==> src/rtl/aes_blok_paketleyici_pkg.sv <==
// Shared definitions for the AES plaintext block packer: widths, FIFO entry
// layout, accumulator word index and the block assembly helper.
package aes_paket;

  localparam int unsigned BLOK_W        = 128;
  localparam int unsigned KELIME_W      = 32;
  localparam int unsigned KELIME_SAYISI = 4;
  localparam int unsigned GIRIS_W       = BLOK_W + 1;

  // FIFO entry: final-block tag above the 128-bit plaintext.
  typedef struct packed {
    logic              son;
    logic [BLOK_W-1:0] blok;
  } giris_t;

  // Position of the next word inside the block being assembled.
  typedef enum logic [1:0] {
    IDX0 = 2'd0,
    IDX1 = 2'd1,
    IDX2 = 2'd2,
    IDX3 = 2'd3
  } idx_t;

  // Builds the block being pushed: slots below idx come from the accumulator,
  // slot idx is the current word, higher slots (lower-order bits) are zero.
  function automatic logic [BLOK_W-1:0] blok_olustur(
    input logic [BLOK_W-KELIME_W-1:0] acc,
    input logic [KELIME_W-1:0]        kelime,
    input idx_t                       idx
  );
    logic [BLOK_W-1:0] genis;
    logic [BLOK_W-1:0] b;
    genis = {acc, {KELIME_W{1'b0}}};
    b     = '0;
    for (int unsigned i = 0; i < KELIME_SAYISI; i++) begin
      if (i < 32'(idx)) begin
        b[BLOK_W-1-KELIME_W*i -: KELIME_W] = genis[BLOK_W-1-KELIME_W*i -: KELIME_W];
      end else if (i == 32'(idx)) begin
        b[BLOK_W-1-KELIME_W*i -: KELIME_W] = kelime;
      end
    end
    return b;
  endfunction

endpackage

==> src/rtl/aes_blok_fifo.sv <==
// Synchronous block FIFO between the word packer and the AES engine.
// Independent push/pop; full/empty come from a registered occupancy count.
module aes_blok_fifo #(
  parameter int unsigned GENISLIK = 129,
  parameter int unsigned DERINLIK = 2
) (
  input  logic                clk,
  input  logic                rst,
  input  logic                push,
  input  logic                pop,
  input  logic [GENISLIK-1:0] din,
  output logic [GENISLIK-1:0] dout,
  output logic                bos,
  output logic                dolu
);

  localparam int unsigned PW = (DERINLIK > 1) ? $clog2(DERINLIK) : 1;
  localparam int unsigned CW = $clog2(DERINLIK + 1);

  logic [GENISLIK-1:0] mem_q [DERINLIK];
  logic [PW-1:0]       wr_q, wr_d;
  logic [PW-1:0]       rd_q, rd_d;
  logic [CW-1:0]       say_q, say_d;

  // Storage write; contents need no reset since occupancy gates visibility.
  always_ff @(posedge clk) begin
    if (push) begin
      mem_q[wr_q] <= din;
    end
  end

  // Pointer and occupancy registers.
  always_ff @(posedge clk) begin
    if (rst) begin
      wr_q  <= '0;
      rd_q  <= '0;
      say_q <= '0;
    end else begin
      wr_q  <= wr_d;
      rd_q  <= rd_d;
      say_q <= say_d;
    end
  end

  // Pointers wrap naturally at the power-of-two depth.
  always_comb begin
    wr_d  = wr_q;
    rd_d  = rd_q;
    say_d = say_q;
    if (push) wr_d = wr_q + PW'(1);
    if (pop)  rd_d = rd_q + PW'(1);
    unique case ({push, pop})
      2'b10:   say_d = say_q + CW'(1);
      2'b01:   say_d = say_q - CW'(1);
      default: say_d = say_q;
    endcase
  end

  // Head entry and status flags.
  always_comb begin
    dout = mem_q[rd_q];
    bos  = (say_q == '0);
    dolu = (say_q == CW'(DERINLIK));
  end

endmodule

==> src/rtl/aes_blok_paketleyici.sv <==
// Packs a 32-bit valid/ready word stream into 128-bit AES plaintext blocks,
// zero-pads trailing partial blocks, tags message-final blocks and counts
// blocks taken by the engine.
module aes_blok_paketleyici
  import aes_paket::*;
#(
  parameter int unsigned DERINLIK = 2,
  parameter int unsigned SAYAC_W  = 16
) (
  input  logic                clk,
  input  logic                rst,
  input  logic [KELIME_W-1:0] kelime,
  input  logic                k_gecerli,
  input  logic                k_son,
  output logic                k_hazir,
  output logic [BLOK_W-1:0]   blok,
  output logic                g_gecerli,
  input  logic                hazir,
  output logic                blok_son,
  output logic [SAYAC_W-1:0]  blok_sayisi
);

  logic                         aktif_q;
  idx_t                         idx_q, idx_d;
  logic [BLOK_W-KELIME_W-1:0]   acc_q, acc_d;
  logic [SAYAC_W-1:0]           sayac_q, sayac_d;

  logic                         kabul;
  logic                         push;
  logic                         pop;
  giris_t                       fifo_din;
  giris_t                       fifo_bas;
  logic                         fifo_bos;
  logic                         fifo_dolu;

  aes_blok_fifo #(
    .GENISLIK (GIRIS_W),
    .DERINLIK (DERINLIK)
  ) u_fifo (
    .clk  (clk),
    .rst  (rst),
    .push (push),
    .pop  (pop),
    .din  (fifo_din),
    .dout (fifo_bas),
    .bos  (fifo_bos),
    .dolu (fifo_dolu)
  );

  // State register: word index, accumulator, delivered count, out-of-reset flag.
  always_ff @(posedge clk) begin
    if (rst) begin
      aktif_q <= 1'b0;
      idx_q   <= IDX0;
      acc_q   <= '0;
      sayac_q <= '0;
    end else begin
      aktif_q <= 1'b1;
      idx_q   <= idx_d;
      acc_q   <= acc_d;
      sayac_q <= sayac_d;
    end
  end

  // Next-state: store words 0..2, close the block on word 3 or on k_son.
  always_comb begin
    idx_d   = idx_q;
    acc_d   = acc_q;
    sayac_d = sayac_q;
    if (pop) begin
      sayac_d = sayac_q + SAYAC_W'(1);
    end
    if (kabul) begin
      if (push) begin
        idx_d = IDX0;
        acc_d = '0;
      end else begin
        unique case (idx_q)
          IDX0:    acc_d[95:64] = kelime;
          IDX1:    acc_d[63:32] = kelime;
          IDX2:    acc_d[31:0]  = kelime;
          default: acc_d        = acc_q;
        endcase
        idx_d = idx_t'(idx_q + 2'd1);
      end
    end
  end

  // Outputs and handshakes; k_hazir depends only on registered state.
  always_comb begin
    k_hazir       = aktif_q && !fifo_dolu;
    kabul         = k_gecerli && k_hazir;
    push          = kabul && ((idx_q == IDX3) || k_son);
    // Below idx 3 a push only happens on k_son, so the tag is k_son either way.
    fifo_din.son  = k_son;
    fifo_din.blok = blok_olustur(acc_q, kelime, idx_q);
    g_gecerli     = !fifo_bos;
    pop           = g_gecerli && hazir;
    blok          = fifo_bos ? '0   : fifo_bas.blok;
    blok_son      = fifo_bos ? 1'b0 : fifo_bas.son;
    blok_sayisi   = sayac_q;
  end

endmodule

==> config.mk <==
export PLATFORM = asap7
export DESIGN_NAME = aes_blok_paketleyici
export DESIGN_NICKNAME = d
export VERILOG_FILES = /design/src/rtl/aes_blok_paketleyici_pkg.sv /design/src/rtl/aes_blok_fifo.sv /design/src/rtl/aes_blok_paketleyici.sv
export SDC_FILE = /design/constraint.sdc
export NUM_CORES = 1
export LEC_CHECK = 0
export ABC_CLOCK_PERIOD_IN_PS = 1160
export BUFFER_PORTS_ARGS = -buffer_cell BUFx2_ASAP7_75t_R
export CAP_MARGIN = 20
export CELL_PAD_IN_SITES_DETAIL_PLACEMENT = 2
export CELL_PAD_IN_SITES_GLOBAL_PLACEMENT = 2
export CORE_ASPECT_RATIO = 0.75
export CORE_MARGIN = 0.5
export CORE_UTILIZATION = 40
export CORNER = WC
export DETAILED_ROUTE_END_ITERATION = 8
export GPL_ROUTABILITY_DRIVEN = 0
export GPL_TIMING_DRIVEN = 0
export PLACE_DENSITY = 0.9
export SLEW_MARGIN = 20
export SYNTH_ARGS = -nofsm -noshare
export SYNTH_HDL_FRONTEND = slang
export SYNTH_HIERARCHICAL = 1
export SYNTH_MINIMUM_KEEP_SIZE = 0
export SYNTH_SLANG_ARGS = --single-unit
export TNS_END_PERCENT = 50
==> constraint.sdc <==
# times in ps, capacitances in fF
create_clock -name clk -period 1160 [get_ports clk]
set_clock_uncertainty 15 [all_clocks]
set_input_delay 58 -clock clk [delete_from_list [all_inputs] [get_ports clk]]
set_output_delay 58 -clock clk [all_outputs]
set_load 2 [all_outputs]
==> results of run 1 <==
==> how the worst min path moves through the flow <==
stage,cells after the start,to
finish,3,u_fifo/mem_q[0][18]
global route,3,u_fifo/mem_q[0][18]
CTS,3,u_fifo/mem_q[0][97]
detailed placement,1,acc_q[95]
global placement,1,acc_q[95]
floorplan,1,u_fifo/mem_q[1][128]
==> critical path, stage by stage, from the launching register on <==
cell	delay (ps)
DFFHQNx1	105
AND2x2	57
INVx1	70
BUFx2	93
BUFx2	70
AND2x2	40
BUFx2	32
==> per-layer routing <==
layer | global-route usage | up-vias | part of all wire
M1 | - | 7671 | -
M2 | 0.301 | 11500 | 0.41
M3 | 0.261 | 977 | 0.49
M4 | 0.0228 | 169 | 0.077
M5 | 0.0133 | 0 | 0.017
M6 | 0 | 0 | 0
M7 | 0 | - | 0
==> Yosys cell counts, drive strengths merged <==
master | instances | area share
AND2 | 203 | 0.067
INV | 190 | 0.029
AND3 | 12 | 0.0038
OR3 | 11 | 0.0034
OR2 | 6 | 0.0018
OAI21 | 5 | 0.0021
AO31 | 3 | 0.0025
XOR2 | 2 | 0.0012
NAND2 | 264 | 0.081
OR5 | 3 | 0.0012
OA21 | 134 | 0.048
OA211 | 128 | 0.053
AOI21 | 3 | 0.0012
BUF | 295 | 0.11
OR4 | 8 | 0.0030
NOR2 | 298 | 0.092
AO21 | 292 | 0.090
NOR3 | 4 | 0.0023
AO211 | 4 | 0.0033
AO22 | 32 | 0.015
AND4 | 4 | 0.0014
DFFHQN | 378 | 0.39
XNOR2 | 4 | 0.0023
OA31 | 2 | 0.0015
==> power breakdown <==
part           switching, mW  internal [mW]  leakage (nW)  total, mW
Sequential            0.0482          0.414          1050      0.464
Combinational          0.221          0.240          3410      0.464
Clock                  0.107          0.127           193      0.234
Total                  0.376          0.781          4650       1.16
==> sequential cells by signal, indices dropped and copies added, names as in the netlist, named ones only <==
signal        flops
u_fifo/mem_q    258
u_fifo/say_q      2
u_fifo/wr_q       1
aktif_q           1
acc_q            96
u_fifo/rd_q       1
idx_q             2
blok_sayisi      16
==> kinds of logic after synthesis <==
logic type / count (synthesis) / synth area share
AO/OA/AOI/OAI: 603 / 0.216
XOR/XNOR: 6 / 0.00349
buffers and inverters: 485 / 0.136
flip-flops: 378 / 0.388
AND/OR/NAND/NOR: 813 / 0.257
==> metrics by stage <==
| step | total power, mW | std cells |
|---|---|---|
| after detailed placement | 0.937 | 2681 |
| after global placement | 0.927 | 2681 |
| after CTS | 1.17 | 2741 |
| final | 1.16 | 2742 |
| after global routing | 1.20 | 2742 |
| after floorplan | 0.838 | 2285 |
==> layout make-up <==
type / instances / area [um^2] / share of cell area
Inverter: 190 / 8.34 / 0.0265
Clock buffer: 37 / 9.04 / 0.0287
Buffer: 295 / 30.3 / 0.0962
Multi-Input combinational cell: 1422 / 135 / 0.430
Tap cell: 213 / 6.21 / 0.0197
Timing Repair Buffer: 205 / 14.9 / 0.0475
Clock inverter: 2 / 0.175 / 0.000556
Sequential cell: 378 / 110 / 0.350
==> flow_metrics.py, run 1 <==
metrics = {
    "outcome": {
        "status": "finished, final reports clean",
    },
    "sta": {
        "finalWorstSetupSlack_ps": 475,
        "rsz0062_at_grt": "false",
        "relSlewSlack": 0.568,
        "tightest_slew_ps": 138,
        "report.final.slew_viol_count": 0,
        "fin_hold_ws_ps": 6.61,
        "period_needed_ps": 685,
        "final_hold_viol_count": 0,
        "finalSetupViolations": 0,
        "fmax_mhz": 1460,
        "fin_crit_sh": 0.590,
        "tns_ps": 0,
    },
    "drt": {
        "wirelength_mm": 8.01,
        "via_count": 20317,
        "vias_per_cell": 7.41,
        "wl_m4_um": 614,
        "wl_per_cell_um": 2.92,
        "wl_m3_mm": 3.96,
        "first_iter_violations": 447,
        "wl_m2_mm": 3.31,
        "drc": 0,
        "drt_first_pass_iters": 4,
        "ant_nets": 0,
    },
    "floorplanning": {
        "die_area_um2": 765,
        "core_area_um2": 705,
        "fp.dieW_um": 31.8,
        "rows": 85,
        "ios": 184,
        "start_util": 0.403,
        "dieHeight_um": 24.1,
    },
    "setup_path": {
        "crit_fanout": 10,
        "worstReg2RegStart": "u_fifo/say_q[0]",
        "required_ps": 1087,
        "criticalPathCategory": "reg2out",
        "worstRegToRegCells": 10,
        "worstReg2RegEnd": "u_fifo/mem_q[1][47]",
        "crit_arrival_ps": 612,
        "end_kind": "output port",
        "start_kind": "register",
        "rrSetupSlack_ps": 513,
        "crit_start": "u_fifo/say_q[0]",
        "setup.worst_path.end": "blok[113]",
    },
    "finish": {
        "final_util": 0.446,
        "fin_area_um2": 315,
        "nNetsFinal": 2551,
        "fillers": 4490,
        "layout_common_cells": "378 x DFFHQNx1, 351 x BUFx2, 297 x NOR2x1, 292 x AO21x1, 264 x NAND2x1",
        "syn_to_final_growth_pct": 10.7,
        "final_common_cell": "DFFHQNx1",
        "drive_gt1_frac": 0.407,
        "n_antenna_cell": 0,
    },
    "cts": {
        "cts_htree_levels": 1,
        "clk_pin_slew_worst_paths_ps": 25,
        "cts_tree": "built",
        "clock_path_buffers": 3,
        "postCtsSetupBuffers": 0,
        "cts_root_buffer": "BUFx8",
        "cts_resized": 0,
        "clk_latency_ps": 133,
        "cts_buffers": 22,
        "cts_sinks": 378,
        "cts_hold_buf": 21,
    },
    "yosys": {
        "avgSynthCellArea_um2": 0.124,
        "synth_nets": 2322,
        "seq_area_frac_synth": 0.388,
        "postSynthCellCount": 2285,
        "synth_seq_cells": 378,
        "syn_area_um2": 284,
        "ys_warn_count": 33,
        "synth_cell_types": 35,
    },
    "place": {
        "hpwl_mm": 5.83,
        "io_buffers": 183,
        "place_worst_setup_slack_ps": 539,
        "placed_cell_area_um2": 304,
    },
    "run": {
        "drv_cap": 0,
    },
    "global_route": {
        "grt_pass1_vias": 19695,
        "grtUsageTotal": 0.124,
        "grt-ovfl-total": 0,
        "grt_pass1_wl_mm": 11.7,
        "grt_max_degree": 24,
    },
    "worst_hold_path": {
        "worstHoldStart": "kelime[18]",
        "min-delay-path-class": "in2reg",
    },
    "pwr": {
        "power_per_cell_area_nw_per_um2": 3690,
        "vdd_ir_drop_max_uv": 1090,
        "p_leak_nw": 4650,
    },
}
No activity file was read; power rests on OpenSTA's default activity.
==> inputs of run 2 (changes only) <==
--- a/config.mk
+++ b/config.mk
@@ -5,19 +5,19 @@
 export SDC_FILE = /design/constraint.sdc
 export NUM_CORES = 1
 export LEC_CHECK = 0
-export ABC_CLOCK_PERIOD_IN_PS = 1160
+export ABC_CLOCK_PERIOD_IN_PS = 580
 export BUFFER_PORTS_ARGS = -buffer_cell BUFx2_ASAP7_75t_R
 export CAP_MARGIN = 20
 export CELL_PAD_IN_SITES_DETAIL_PLACEMENT = 2
 export CELL_PAD_IN_SITES_GLOBAL_PLACEMENT = 2
 export CORE_ASPECT_RATIO = 0.75
 export CORE_MARGIN = 0.5
-export CORE_UTILIZATION = 40
+export CORE_UTILIZATION = 36
 export CORNER = WC
 export DETAILED_ROUTE_END_ITERATION = 8
 export GPL_ROUTABILITY_DRIVEN = 0
 export GPL_TIMING_DRIVEN = 0
-export PLACE_DENSITY = 0.9
+export PLACE_DENSITY = 0.86
 export SLEW_MARGIN = 20
 export SYNTH_ARGS = -nofsm -noshare
 export SYNTH_HDL_FRONTEND = slang
==> constraint.sdc (replaced) <==
# times in ps, capacitances in fF
create_clock -name clk -period 580 [get_ports clk]
set_clock_uncertainty 15 [all_clocks]
set_input_delay 29 -clock clk [delete_from_list [all_inputs] [get_ports clk]]
set_output_delay 29 -clock clk [all_outputs]
set_load 2 [all_outputs]
==> run 2 against run 1 <==
Total power is 100% higher. Clock power grew 95%. Register-to-register slack got worse by 490 ps. Largest cell class unchanged. Sequential share of layout area fell by 0.43 points. Critical path type is now reg2reg.
==> flow_metrics.py, run 2 (synthesis results as in run 1) <==
metrics = {
    "outcome": {
        "status": "finished, final reports clean",
    },
    "floorplanning": {
        "ios": 184,
        "core_area_um2": 777,
        "rows": 89,
        "die_area_um2": 847,
        "start_util": 0.366,
        "dieHeight_um": 25.3,
        "fp.dieW_um": 33.4,
    },
    "cts": {
        "cts_buffers": 21,
        "cts_root_buffer": "BUFx8",
        "cts_tree": "built",
        "clock_path_buffers": 3,
        "cts_htree_levels": 1,
        "clk_latency_ps": 133,
        "cts_sinks": 378,
        "clk_pin_slew_worst_paths_ps": 25,
    },
    "sta": {
        "report.final.slew_viol_count": 0,
        "relSlewSlack": 0.642,
        "fin_crit_sh": 0.965,
        "fin_hold_ws_ps": 2.97,
        "tns_ps": 0,
        "period_needed_ps": 560,
        "fmax_mhz": 1790,
        "final_hold_viol_count": 0,
        "rsz0062_at_grt": "false",
        "tightest_slew_ps": 114,
        "finalSetupViolations": 0,
    },
    "global_route": {
        "grt_pass1_wl_mm": 11.9,
        "grt_pass1_vias": 19758,
        "grtUsageTotal": 0.114,
        "grt_max_degree": 25,
        "grt-ovfl-total": 0,
    },
    "pwr": {
        "p_seq_frac": 0.398,
        "swShare": 0.327,
        "p_comb_frac": 0.405,
        "power_per_cell_area_nw_per_um2": 7290,
        "p_switching_uw": 759,
        "vdd_ir_drop_max_uv": 2710,
        "internal-power_mw": 1.56,
        "p_leak_nw": 4740,
        "clockPowerShare": 0.197,
    },
    "drt": {
        "drt_first_pass_iters": 5,
        "via_count": 20434,
        "drc": 0,
        "wl_per_cell_um": 2.94,
        "wl_m4_um": 661,
        "first_iter_violations": 355,
        "wirelength_mm": 8.20,
        "vias_per_cell": 7.32,
        "ant_nets": 0,
        "wl_m2_mm": 3.48,
        "wl_m3_mm": 3.90,
    },
    "setup_path": {
        "start_kind": "register",
        "crit_fanout": 10,
        "end_kind": "register",
        "worstRegToRegCells": 11,
        "rrSetupSlack_ps": 20,
        "criticalPathCategory": "reg2reg",
        "required_ps": 684,
        "crit_arrival_ps": 664,
    },
    "place": {
        "hpwl_mm": 5.90,
        "io_buffers": 183,
    },
    "finish": {
        "drive_gt1_frac": 0.417,
        "nNetsFinal": 2591,
        "layout_common_cells": "378 x DFFHQNx1, 368 x BUFx2, 297 x NOR2x1, 292 x AO21x1, 264 x NAND2x1",
        "final_common_cell": "DFFHQNx1",
        "max_flop_register": "u_fifo/mem_q",
        "syn_to_final_growth_pct": 12.1,
        "n_antenna_cell": 0,
        "largest_reg_flops": 258,
    },
    "worst_hold_path": {
        "holdPathStages": 5,
        "min-delay-path-class": "in2reg",
    },
    "run": {
        "drv_cap": 0,
    },
}
==> run 2: final cells by class <==
type | instances | area [um^2]
fillers | 4702 | 459
flip-flops and latches | 378 | 110
well taps | 223 | 6.50
multi-input cells | 1422 | 135
inverters | 190 | 8.38
clock inverters | 6 | 0.510
repair buffers | 246 | 17.9
plain buffers | 295 | 31.3
clock buffers | 30 | 8.27
==> run 2: through the flow <==
stage | area [um^2] | worst slack (ps) | std cells | utilization | total power [mW]
after floorplan | 284 | 43.1 | 2285 | - | 1.67
after global placement | 304 | -27.0 | 2691 | 0.391 | 1.86
after detailed placement | 304 | -36.2 | 2691 | 0.391 | 1.87
after CTS | 318 | -3.30 | 2788 | 0.409 | 2.33
after global routing | 318 | 5.16 | 2790 | 0.410 | 2.40
final | 318 | 20.0 | 2790 | 0.410 | 2.32
==> run 2: worst paths after layout <==
| check | from | end |
|---|---|---|
| hold reg to reg | acc_q[95] | acc_q[95] |
| setup reg to reg | u_fifo/say_q[1] | u_fifo/mem_q[0][69] |
| setup / recovery | u_fifo/say_q[1] | u_fifo/mem_q[0][69] |
| hold / removal | rst | acc_q[95] |
==> run 2: metal layers <==
| metal | global-route usage | up-vias | part of all wire |
|---|---|---|---|
| M1 | - | 7749 | - |
| M2 | 0.283 | 11538 | 0.42 |
| M3 | 0.231 | 985 | 0.48 |
| M4 | 0.0250 | 162 | 0.081 |
| M5 | 0.0121 | 0 | 0.019 |
| M6 | 0 | 0 | 0 |
| M7 | 0 | - | 0 |
==> run 2: critical path: stages (launching register included) <==
cell,delay [ps]
DFFHQNx1,92
INVx1,18
AND2x2,35
OR2x2,47
AO211x2,45
BUFx6f,34
INVx2,26
AND2x2,48
BUFx5,57
BUFx6f,53
NOR2x1,20
AO21x1,35
==> run 2: power by group through the flow <==
stage / logic [mW] / clock network, mW / registers [mW]
2_1_floorplan: 0.739 / 0 / 0.934
3_3_place_gp: 0.914 / 0 / 0.941
3_5_place_dp: 0.926 / 0 / 0.946
4_1_cts: 0.944 / 0.457 / 0.925
5_1_grt: 0.992 / 0.477 / 0.932
6_report: 0.940 / 0.457 / 0.925
==> run 2: what timing repair did <==
| action | in CTS | in global routing |
|---|---|---|
| endpoints found under the setup margin | 333 | 358 |
| gates resized for setup | 41 | 11 |
| endpoints found under the hold margin | 211 | 0 |
| setup buffers | 1 | 2 |
| gates cloned | 0 | 0 |
| hold buffers | 60 | 0 |
